### src/rtl/voice_scheduler_pkg.sv
`default_nettype none
// ==== voice_scheduler_pkg : shared widths, FSM encodings, phase helper ==== Rev 1.0
package voice_scheduler_pkg;

  localparam int PHASE_W  = 22;
  localparam int STEP_W   = 20;
  localparam int ROM_AW   = 10;
  localparam int SAMPLE_W = 16;

  localparam logic [1:0] S_IDLE    = 2'd0;
  localparam logic [1:0] S_ISSUE   = 2'd1;
  localparam logic [1:0] S_CAPTURE = 2'd2;
  localparam logic [1:0] S_OUT     = 2'd3;

  function automatic logic [PHASE_W-1:0] phase_advance(input logic [PHASE_W-1:0] phase,
                                                       input logic [STEP_W-1:0]  step);
    return phase + PHASE_W'(step);
  endfunction

endpackage
`default_nettype wire

### src/rtl/voice_scheduler_if.sv
`default_nettype none
// ==== voice_scheduler_if : codec request, voice controls, ROM port, sample out ==== Rev 1.0
interface voice_scheduler_if #(
  parameter int NUM_VOICES = 4
);
  import voice_scheduler_pkg::*;

  logic                           generate_next;
  logic [STEP_W*NUM_VOICES-1:0]   step_sizes;
  logic [NUM_VOICES-1:0]          voice_active;
  logic [ROM_AW-1:0]              rom_addr;
  logic [SAMPLE_W-1:0]            rom_data;
  logic                           sample_ready;
  logic [SAMPLE_W-1:0]            sample;
  logic                           busy;

  modport master (
    output generate_next, step_sizes, voice_active, rom_data,
    input  rom_addr, sample_ready, sample, busy
  );

  modport slave (
    input  generate_next, step_sizes, voice_active, rom_data,
    output rom_addr, sample_ready, sample, busy
  );

endinterface
`default_nettype wire

### src/rtl/voice_scheduler_quadrant_map.sv
`default_nettype none
// ==== sine_quadrant_map : phase[21:10] -> quarter-wave ROM address + negate flag ==== Rev 1.0
module sine_quadrant_map
  import voice_scheduler_pkg::*;
(
  input  wire logic [ROM_AW+1:0] i_phase_hi,
  output logic      [ROM_AW-1:0] o_rom_addr,
  output logic                   o_negate
);

  logic [ROM_AW-1:0] w_idx;

  always_comb begin
    w_idx      = i_phase_hi[ROM_AW-1:0];
    // Quadrants 1 and 3 read the quarter wave backwards.
    o_rom_addr = i_phase_hi[ROM_AW] ? ~w_idx : w_idx;
    o_negate   = i_phase_hi[ROM_AW+1];
  end

endmodule
`default_nettype wire

### src/rtl/voice_scheduler.sv
`default_nettype none
// ==== voice_scheduler : N voices share one sine ROM, mixed per codec request ==== Rev 1.0
// VOICE_SATURATE_EN: clamp the mix to 16 bits instead of shifting right by VOICE_SHIFT.
module voice_scheduler
  import voice_scheduler_pkg::*;
#(
  parameter int NUM_VOICES  = 4,
  parameter int VOICE_SHIFT = 2
)(
  input  wire logic         clk,
  input  wire logic         reset,
  voice_scheduler_if.slave  bus
);

  localparam int VW    = (VOICE_SHIFT > 0) ? VOICE_SHIFT : 1;
  localparam int ACC_W = SAMPLE_W + VOICE_SHIFT;

  logic [1:0]                r_state;
  logic [VW-1:0]             r_v;
  logic                      r_gen_prev;
  logic                      r_pending;
  logic [PHASE_W-1:0]        r_phase [NUM_VOICES];
  logic signed [ACC_W-1:0]   r_acc;
  logic                      r_negate;
  logic                      r_active;
  logic [ROM_AW-1:0]         r_rom_addr;
  logic                      r_sample_ready;
  logic [SAMPLE_W-1:0]       r_sample;

  logic                      w_edge;
  logic [STEP_W-1:0]         w_step;
  logic                      w_active;
  logic [PHASE_W-1:0]        w_new_phase;
  logic [ROM_AW-1:0]         w_map_addr;
  logic                      w_map_neg;
  logic signed [SAMPLE_W-1:0] w_rom_raw;
  logic signed [ACC_W-1:0]   w_rom_s;
  logic signed [ACC_W-1:0]   w_term;
  logic [SAMPLE_W-1:0]       w_mix;

`ifdef VOICE_SATURATE_EN
  localparam logic signed [ACC_W-1:0] c_SAT_MAX = ACC_W'(32'sd32767);
  localparam logic signed [ACC_W-1:0] c_SAT_MIN = ACC_W'(-32'sd32768);
`endif

  always_comb begin
    w_edge      = bus.generate_next & ~r_gen_prev;
    w_step      = bus.step_sizes[r_v*STEP_W +: STEP_W];
    w_active    = bus.voice_active[r_v];
    // A silent voice parks at phase 0 so re-activation starts cleanly.
    w_new_phase = w_active ? phase_advance(r_phase[r_v], w_step) : '0;
    w_rom_raw   = bus.rom_data;
    w_rom_s     = ACC_W'(w_rom_raw);
    w_term      = r_negate ? -w_rom_s : w_rom_s;
`ifdef VOICE_SATURATE_EN
    if (r_acc > c_SAT_MAX)      w_mix = 16'h7FFF;
    else if (r_acc < c_SAT_MIN) w_mix = 16'h8000;
    else                        w_mix = r_acc[SAMPLE_W-1:0];
`else
    w_mix = SAMPLE_W'(r_acc >>> VOICE_SHIFT);
`endif
  end

  sine_quadrant_map u_map (
    .i_phase_hi (w_new_phase[PHASE_W-1:PHASE_W-ROM_AW-2]),
    .o_rom_addr (w_map_addr),
    .o_negate   (w_map_neg)
  );

  // The ROM registers the address at the end of ISSUE, so drive it live there.
  assign bus.rom_addr     = (r_state == S_ISSUE) ? w_map_addr : r_rom_addr;
  assign bus.sample_ready = r_sample_ready;
  assign bus.sample       = r_sample;
  assign bus.busy         = (r_state != S_IDLE);

  always_ff @(posedge clk) begin
    if (reset) begin
      r_state        <= S_IDLE;
      r_v            <= '0;
      r_gen_prev     <= 1'b0;
      r_pending      <= 1'b0;
      r_acc          <= '0;
      r_negate       <= 1'b0;
      r_active       <= 1'b0;
      r_rom_addr     <= '0;
      r_sample_ready <= 1'b0;
      r_sample       <= '0;
      for (int i = 0; i < NUM_VOICES; i++) r_phase[i] <= '0;
    end else begin
      r_gen_prev     <= bus.generate_next;
      r_sample_ready <= 1'b0;
      if (w_edge && !r_pending) r_pending <= 1'b1;

      case (r_state)
        S_IDLE: begin
          if (r_pending) begin
            r_pending <= 1'b0;
            r_v       <= '0;
            r_acc     <= '0;
            r_state   <= S_ISSUE;
          end
        end
        S_ISSUE: begin
          r_phase[r_v] <= w_new_phase;
          r_rom_addr   <= w_map_addr;
          r_negate     <= w_map_neg;
          r_active     <= w_active;
          r_state      <= S_CAPTURE;
        end
        S_CAPTURE: begin
          if (r_active) r_acc <= r_acc + w_term;
          if (r_v == VW'(NUM_VOICES - 1)) begin
            r_state <= S_OUT;
          end else begin
            r_v     <= r_v + 1'b1;
            r_state <= S_ISSUE;
          end
        end
        S_OUT: begin
          r_sample       <= w_mix;
          r_sample_ready <= 1'b1;
          r_state        <= S_IDLE;
        end
        default: r_state <= S_IDLE;
      endcase
    end
  end

endmodule
`default_nettype wire
### src/flat_wrapper.sv
// flat-port wrapper written by rule: the top's interface ports become plain ports
module voice_scheduler_flat import voice_scheduler_pkg::*;
#(
  parameter int NUM_VOICES  = 4,
  parameter int VOICE_SHIFT = 2
)
  (clk, reset, bus_generate_next, bus_step_sizes, bus_voice_active, bus_rom_data, bus_rom_addr, bus_sample_ready, bus_sample, bus_busy);
  voice_scheduler_if #(.NUM_VOICES(NUM_VOICES)) bus_i ();
  input  wire logic clk;
  input  wire logic reset;
  input wire logic [$bits(bus_i.generate_next)-1:0] bus_generate_next;
  input wire logic [$bits(bus_i.step_sizes)-1:0] bus_step_sizes;
  input wire logic [$bits(bus_i.voice_active)-1:0] bus_voice_active;
  input wire logic [$bits(bus_i.rom_data)-1:0] bus_rom_data;
  output wire logic [$bits(bus_i.rom_addr)-1:0] bus_rom_addr;
  output wire logic [$bits(bus_i.sample_ready)-1:0] bus_sample_ready;
  output wire logic [$bits(bus_i.sample)-1:0] bus_sample;
  output wire logic [$bits(bus_i.busy)-1:0] bus_busy;
  assign bus_i.generate_next = bus_generate_next;
  assign bus_i.step_sizes = bus_step_sizes;
  assign bus_i.voice_active = bus_voice_active;
  assign bus_i.rom_data = bus_rom_data;
  assign bus_rom_addr = bus_i.rom_addr;
  assign bus_sample_ready = bus_i.sample_ready;
  assign bus_sample = bus_i.sample;
  assign bus_busy = bus_i.busy;
  voice_scheduler #(.NUM_VOICES(NUM_VOICES), .VOICE_SHIFT(VOICE_SHIFT)) u_core (.clk(clk), .reset(reset), .bus(bus_i));
endmodule
### config.mk
export PLATFORM = ihp-sg13g2
export DESIGN_NAME = voice_scheduler_flat
export DESIGN_NICKNAME = d
export VERILOG_FILES = /design/src/rtl/voice_scheduler_pkg.sv /design/src/rtl/voice_scheduler_if.sv /design/src/rtl/voice_scheduler_quadrant_map.sv /design/src/rtl/voice_scheduler.sv /design/src/flat_wrapper.sv
export SDC_FILE = /design/constraint.sdc
export NUM_CORES = 1
export LEC_CHECK = 0
export BUFFER_PORTS_ARGS = -buffer_cell sg13g2_buf_2
export CAP_MARGIN = 20
export CORE_AREA = 20 20 287 290
export CTS_BUF_LIST = sg13g2_buf_8
export DETAILED_ROUTE_END_ITERATION = 7
export DIE_AREA = 0 0 307 310
export GPL_TIMING_DRIVEN = 0
export MAX_ROUTING_LAYER = Metal4
export SYNTH_ARGS = -nofsm -noshare
export SYNTH_HDL_FRONTEND = slang
export SYNTH_HIERARCHICAL = 1
export SYNTH_SLANG_ARGS = --single-unit
### constraint.sdc
create_clock -name clk -period 3.1 [get_ports clk]
set_clock_uncertainty 0.2 [all_clocks]
set_input_delay 0.155 -clock clk [delete_from_list [all_inputs] [get_ports clk]]
set_output_delay 0.155 -clock clk [all_outputs]
set_load 0.02 [all_outputs]
# == After elaboration in Yosys (flattened, before gate mapping) ==
# Memory sizes are Yosys's and may differ from the RTL's. A register that Yosys moved wholly into a read port is not among the register bits.
# Cells that the tools add are included.
# op_classes
order_cmp,1
shift,1
bitwise,3
eq_ne,7
muxes,29
n_reduce_logical,8
mul,1
n_addsub,4
# op_table
op,n
$shiftx 80x8->20,1
$mux 18,3
$mux 22,2
$pmux 18 s2,1
$add 22x20->22,1
$reduce_or 22->1,1
$mux 10,2
$add 18x18->18,1
$neg 16->18,1
$mux 2,7
$mux 1,11
$not 10->10,1
$pmux 2 s4,1
$eq 2x2->1 const B,3
$reduce_and 3->1,2
$mul 2x3->5 const B,1
$ne 2x1->1 const B,2
$pmux 2 s2,1
$reduce_bool 2->1,2
$lt 2x3->1 const B,1
$add 2x1->2 const B,1
$bmux 1 s2,1
$eq 2x1->1 const B,1
$logic_not 2->1,1
other kinds (5),5
# word_totals
out_inout_bits,28
regBits,53
word_cells,65
ramBits,88
in_bits,103
memories,1
# mem_list
name,words,word_bits,rd,rd_clocked_by_memory_dff,wr,line,source
u_core.r_phase,4,22,1,1,4,voice_scheduler.sv:22,logic [PHASE_W-1:0] r_phase [NUM_VOICES];

# == Longest topological paths before layout ==
# logic_depth
depth_word,7
ltp_mapped,19
mapped_depth_nobuf,16

# == By module ==
# The synthesis kept the hierarchy.
# by_module_without_submodules
mod,cells_per_inst,seq_area_each_um2,n_inst,area_each_um2
voice_scheduler,1072,7005.4,1,17457.3
sine_quadrant_map,12,0.0,1,197.8

# == Worst setup path after synthesis ==
# OpenSTA, ideal clock, no wires.
# synth_path
path_kind,register -> register
start,register u_core.r_v[0]
end,register u_core.r_rom_addr[8]
path_buffers,4
setup_slack_ns,0.241
t_arrival_ns,2.534
stages_incl_launch_ff,20
required_time_ns,2.776
synth_period_minus_slack_ns,2.859
path_cell_list,dfrbpq_1 buf_2 buf_8 buf_2 mux4_1 nor2_1 inv_1 o21ai_1 o21ai_1 a221oi_1 o21ai_1 nand4_1 nand3_1 a221oi_1 xor2_1 nor2_1 buf_16 xor2_1 mux2_1 nor2b_1
# synth_between
elab_cells_between_ends,9
cone_classes,add/sub (1); mul (1); shift (1); mux (5); bitwise (1)
# synth_lines
item,line,source
from (decl),voice_scheduler.sv:19,logic [VW-1:0] r_v;
from (signal assigned),voice_scheduler.sv:115,r_v <= r_v + 1'b1;
$mul 2x3->5,voice_scheduler.sv:48,w_step = bus.step_sizes[r_v*STEP_W +: STEP_W];
$shiftx 80x8->20,voice_scheduler.sv:48,
$add 22x20->22,voice_scheduler_pkg.sv:17,return phase + PHASE_W'(step);
$mux 22 *,voice_scheduler.sv:51,"w_new_phase = w_active ? phase_advance(r_phase[r_v], w_step) : '0;"
net u_core.w_new_phase[20],voice_scheduler.sv:33,logic [PHASE_W-1:0] w_new_phase;
$mux 10 *,voice_scheduler_quadrant_map.sv:16,o_rom_addr = i_phase_hi[ROM_AW] ? ~w_idx : w_idx;
net u_core.w_map_addr[8],voice_scheduler.sv:34,logic [ROM_AW-1:0] w_map_addr;
$mux 10 *,-,
net bus_rom_addr[8],flat_wrapper.sv:15,output wire logic [$bits(bus_i.rom_addr)-1:0] bus_rom_addr;
to (signal assigned),voice_scheduler.sv:105,r_rom_addr <= w_map_addr;
to (decl),voice_scheduler.sv:26,logic [ROM_AW-1:0] r_rom_addr;
# Mark *: on every way through the listed nets, which the timed path passes. The rest lies on a longest branch. The select of a mux whose other input is x is not followed.
# A chain may end at the register's enable or synchronous reset.

==> out/metrics.csv <==
metric;value;unit
synth_top_area_cell;dfrbpq_1;
metal3_length;20900;um
wl_per_cell;29.2;um
violations;max-fanout violations, negative setup slack;
cp.arrival;3.03;ns
numCtsBuffers;49;
place_area;20300;um^2
use_metal4;0.0886;%
drt-total-wl;44100;um
nNetsFinal;1601;
p_leak;3130;nW
clockRootBuffer;buf_8;
antenna_found_initial;0;
max_freq;296;MHz
worst_ir_drop_vdd;11.1;mV
via_count;8960;
pwr-share-clk;38.2;%
drv_slew;0;
syn_area;17700;um^2
synth.yosys.seq_area_share;39.7;%
drv_fanout;1;
coreArea;70500;um^2
drtIter0Drc;425;
tritoncts;done;
drive_gt1_share;16.7;%
cts_htree_levels;5;
grt_usage;8.18;%
drc;0;
busiest_layer;Metal2;
setup_viol;11;
grt_use_metal3;10.3;%
grt.overflow.total;0;
antennaDiodeCount;0;
cts_sinks;143;
ys_ff_latch;143;
p_int;3.89;mW
port_buffers;122;
rrSetupSlack;-0.01;ns
yosysUniqueCellTypes;39;
tns;-2.67;ns
num_tap_cells;0;
postSynthAreaPerCell;16.3;um^2
cp-end-kind;primary output;
syn_to_final_growth;25.9;%
routed_via_density;5.93;
ys.flop_type;dfrbpq_1;
place_congestion;0.633;
ant_nets;0;
dp_hpwl;35100;um
hold_violations;0;
ys_warn_count;5;
clk_pin_slew;0.03;ns
fin_area;22200;um^2
whs;0.0322;ns
die-area;95200;um^2
clockBufferDepth;3;
instances_no_fill;1511;
rows;70;
die_x;307;um
post-route-period-util;109;%
synth_top_cell_area_share;39.7;%
cap_violations;0;
start_util;25.0;%
grt_pass1_vias;9323;
insertion_delay;0.31;ns
combinationalPowerShare;8.7;%
netlist_top_cells_area;dfrbpq_1 40%, mux4_1 9.3%, o21ai_1 7.2%;
grt_max_degree;17;
pwr-share-seq;53.1;%
placed_cells;1414;
status;finished with violations;
path_class;flop to primary output;
rsz0062_at_grt;yes;
wl_metal2;21800;um
min_path_type;primary input to flop;
dr_wl_metal4;1370;um
startpoint_type;flop;
worst_slack;-0.281;ns
p_sw_share;18.0;%
cp.required;2.74;ns
power.switching;857;uW
crit_fanout;8;
first_pass_iters;5;
grt_use_metal2;13.6;%
die_h;310;um
worst_pin_slew;0.369;ns
finalCriticalPeriod;3.38;ns
relSlewSlack;85.3;%
netlist_instances;1084;
powerDensity;214;nW/um^2
num_io_pins;131;
grt_first_pass_wirelength;65600;um
[per-stage QoR]
step | util, % | power, mW | setup WS [ns]
final | 31.5 | 4.75 | -0.281
after CTS | 31.3 | 4.75 | -0.435
after detailed placement | 28.8 | 2.93 | -1.34
after global placement | 28.1 | 2.90 | -0.418
after global routing | 31.5 | 4.89 | -0.547
after floorplan | - | 2.80 | 0.241
[cells in the final DEF (no fill, tap or decap), types with 6 or more instances in the layout]
| cell type | instances |
|---|---|
| a221oi_1 | 19 |
| nand3b_1 | 66 |
| mux2_2 | 6 |
| and2_1 | 16 |
| o21ai_1 | 140 |
| nand3_1 | 21 |
| xor2_1 | 36 |
| buf_8 | 84 |
| nor2_1 | 64 |
| xnor2_1 | 36 |
| nor3_1 | 23 |
| nor2b_1 | 26 |
| nand4_1 | 8 |
| tiehi | 143 |
| a21o_1 | 21 |
| nand2b_1 | 18 |
| or2_1 | 14 |
| inv_1 | 52 |
| buf_4 | 16 |
| nand2_1 | 127 |
| a22oi_1 | 23 |
| mux4_1 | 43 |
| buf_1 | 138 |
| dfrbpq_1 | 141 |
| buf_2 | 123 |
| a21oi_1 | 61 |
[worst paths after layout]
path | from | end | cells past startpoint
worst max-delay path | flop | bus_rom_addr[9] | 21
worst min-delay path | bus_rom_data[6] | u_core/r_acc[6] | 6
worst max register to register | flop | u_core/r_rom_addr[6] | 22
worst min register to register | u_core/r_phase[3][11] | u_core/r_phase[3][11] | 2
[power groups by stage]
stage | sequential, mW | clock [mW] | combinational, mW
after global placement | 2.54 | 0 | 0.362
final | 2.52 | 1.81 | 0.414
after floorplan | 2.54 | 0 | 0.256
after global routing | 2.52 | 1.92 | 0.453
after CTS | 2.52 | 1.82 | 0.407
after detailed placement | 2.54 | 0 | 0.383
[cell usage after synthesis, drive strengths merged, types with 20 or more instances]
library cell,instances
nand2b,20
nand3,21
xor2,36
buf,99
nor3,24
o21ai,140
xnor2,36
nand3b,66
inv,37
dfrbpq,143
nor2b,27
nor2,68
a22oi,23
mux4,43
nand2,128
a21o,21
a21oi,65
[flip-flops by register name, indices dropped and copies added (netlist names), named ones only]
signal / cells
u_core/r_gen_prev: 1
u_core/r_acc: 18
u_core/r_rom_addr: 10
u_core/bus.sample: 16
u_core/r_active: 1
u_core/r_state: 2
u_core/r_v: 2
u_core/r_negate: 1
u_core/r_phase: 88
u_core/r_pending: 1
u_core/bus.sample_ready: 1
[layout make-up]
cell class	instances	area [um^2]
buffer	97	1200
clock buffer	49	1160
clock inverter	15	81.6
fill	4694	48300
inverter	37	201
multi-input combinational	804	9300
sequential	143	7010
tie	143	1040
timing repair buffer	223	2250
[per-layer routing]
| metal | up-vias | share of wire (%) |
|---|---|---|
| Metal5 | - | 0 |
| Metal2 | 4050 | 50 |
| Metal4 | 0 | 3.1 |
| Metal3 | 242 | 47 |
| Metal1 | 4668 | - |
[critical path, stage by stage, from the launching register on]
cell and delay, ns:
dfrbpq_1 0.17, buf_4 0.12, buf_8 0.10, buf_8 0.10, mux4_1 0.25, or2_1 0.13, o21ai_1 0.15, nor2_1 0.07
a21o_1 0.15, a21oi_2 0.09, o21ai_1 0.07, buf_2 0.10, nand4_1 0.05, nand3_1 0.14, a221oi_1 0.22, xor2_1 0.11
buf_2 0.12, nor2_2 0.12, buf_16 0.11, xor2_1 0.10, mux2_1 0.14, buf_8 0.10
[what timing repair did]
item | CTS | global route
setup buffers | 17 | 16
endpoints found under the setup margin | 104 | 21
hold buffers | 3 | 0
pin swaps | 11 | 13
endpoints found under the hold margin | 4 | 0
gates resized for setup | 61 | 12
[logic make-up after synthesis]
family / after synthesis / synth area share, %
multiplexers: 54 / 10.4
other: 1 / 0.0411
flip-flops: 143 / 39.7
AO/OA/AOI/OAI: 268 / 15.1
buffers and inverters: 136 / 7.78
AND/OR/NAND/NOR: 410 / 21.1
XOR/XNOR: 72 / 5.92
Note: power is estimated with default switching activity, not from simulation.
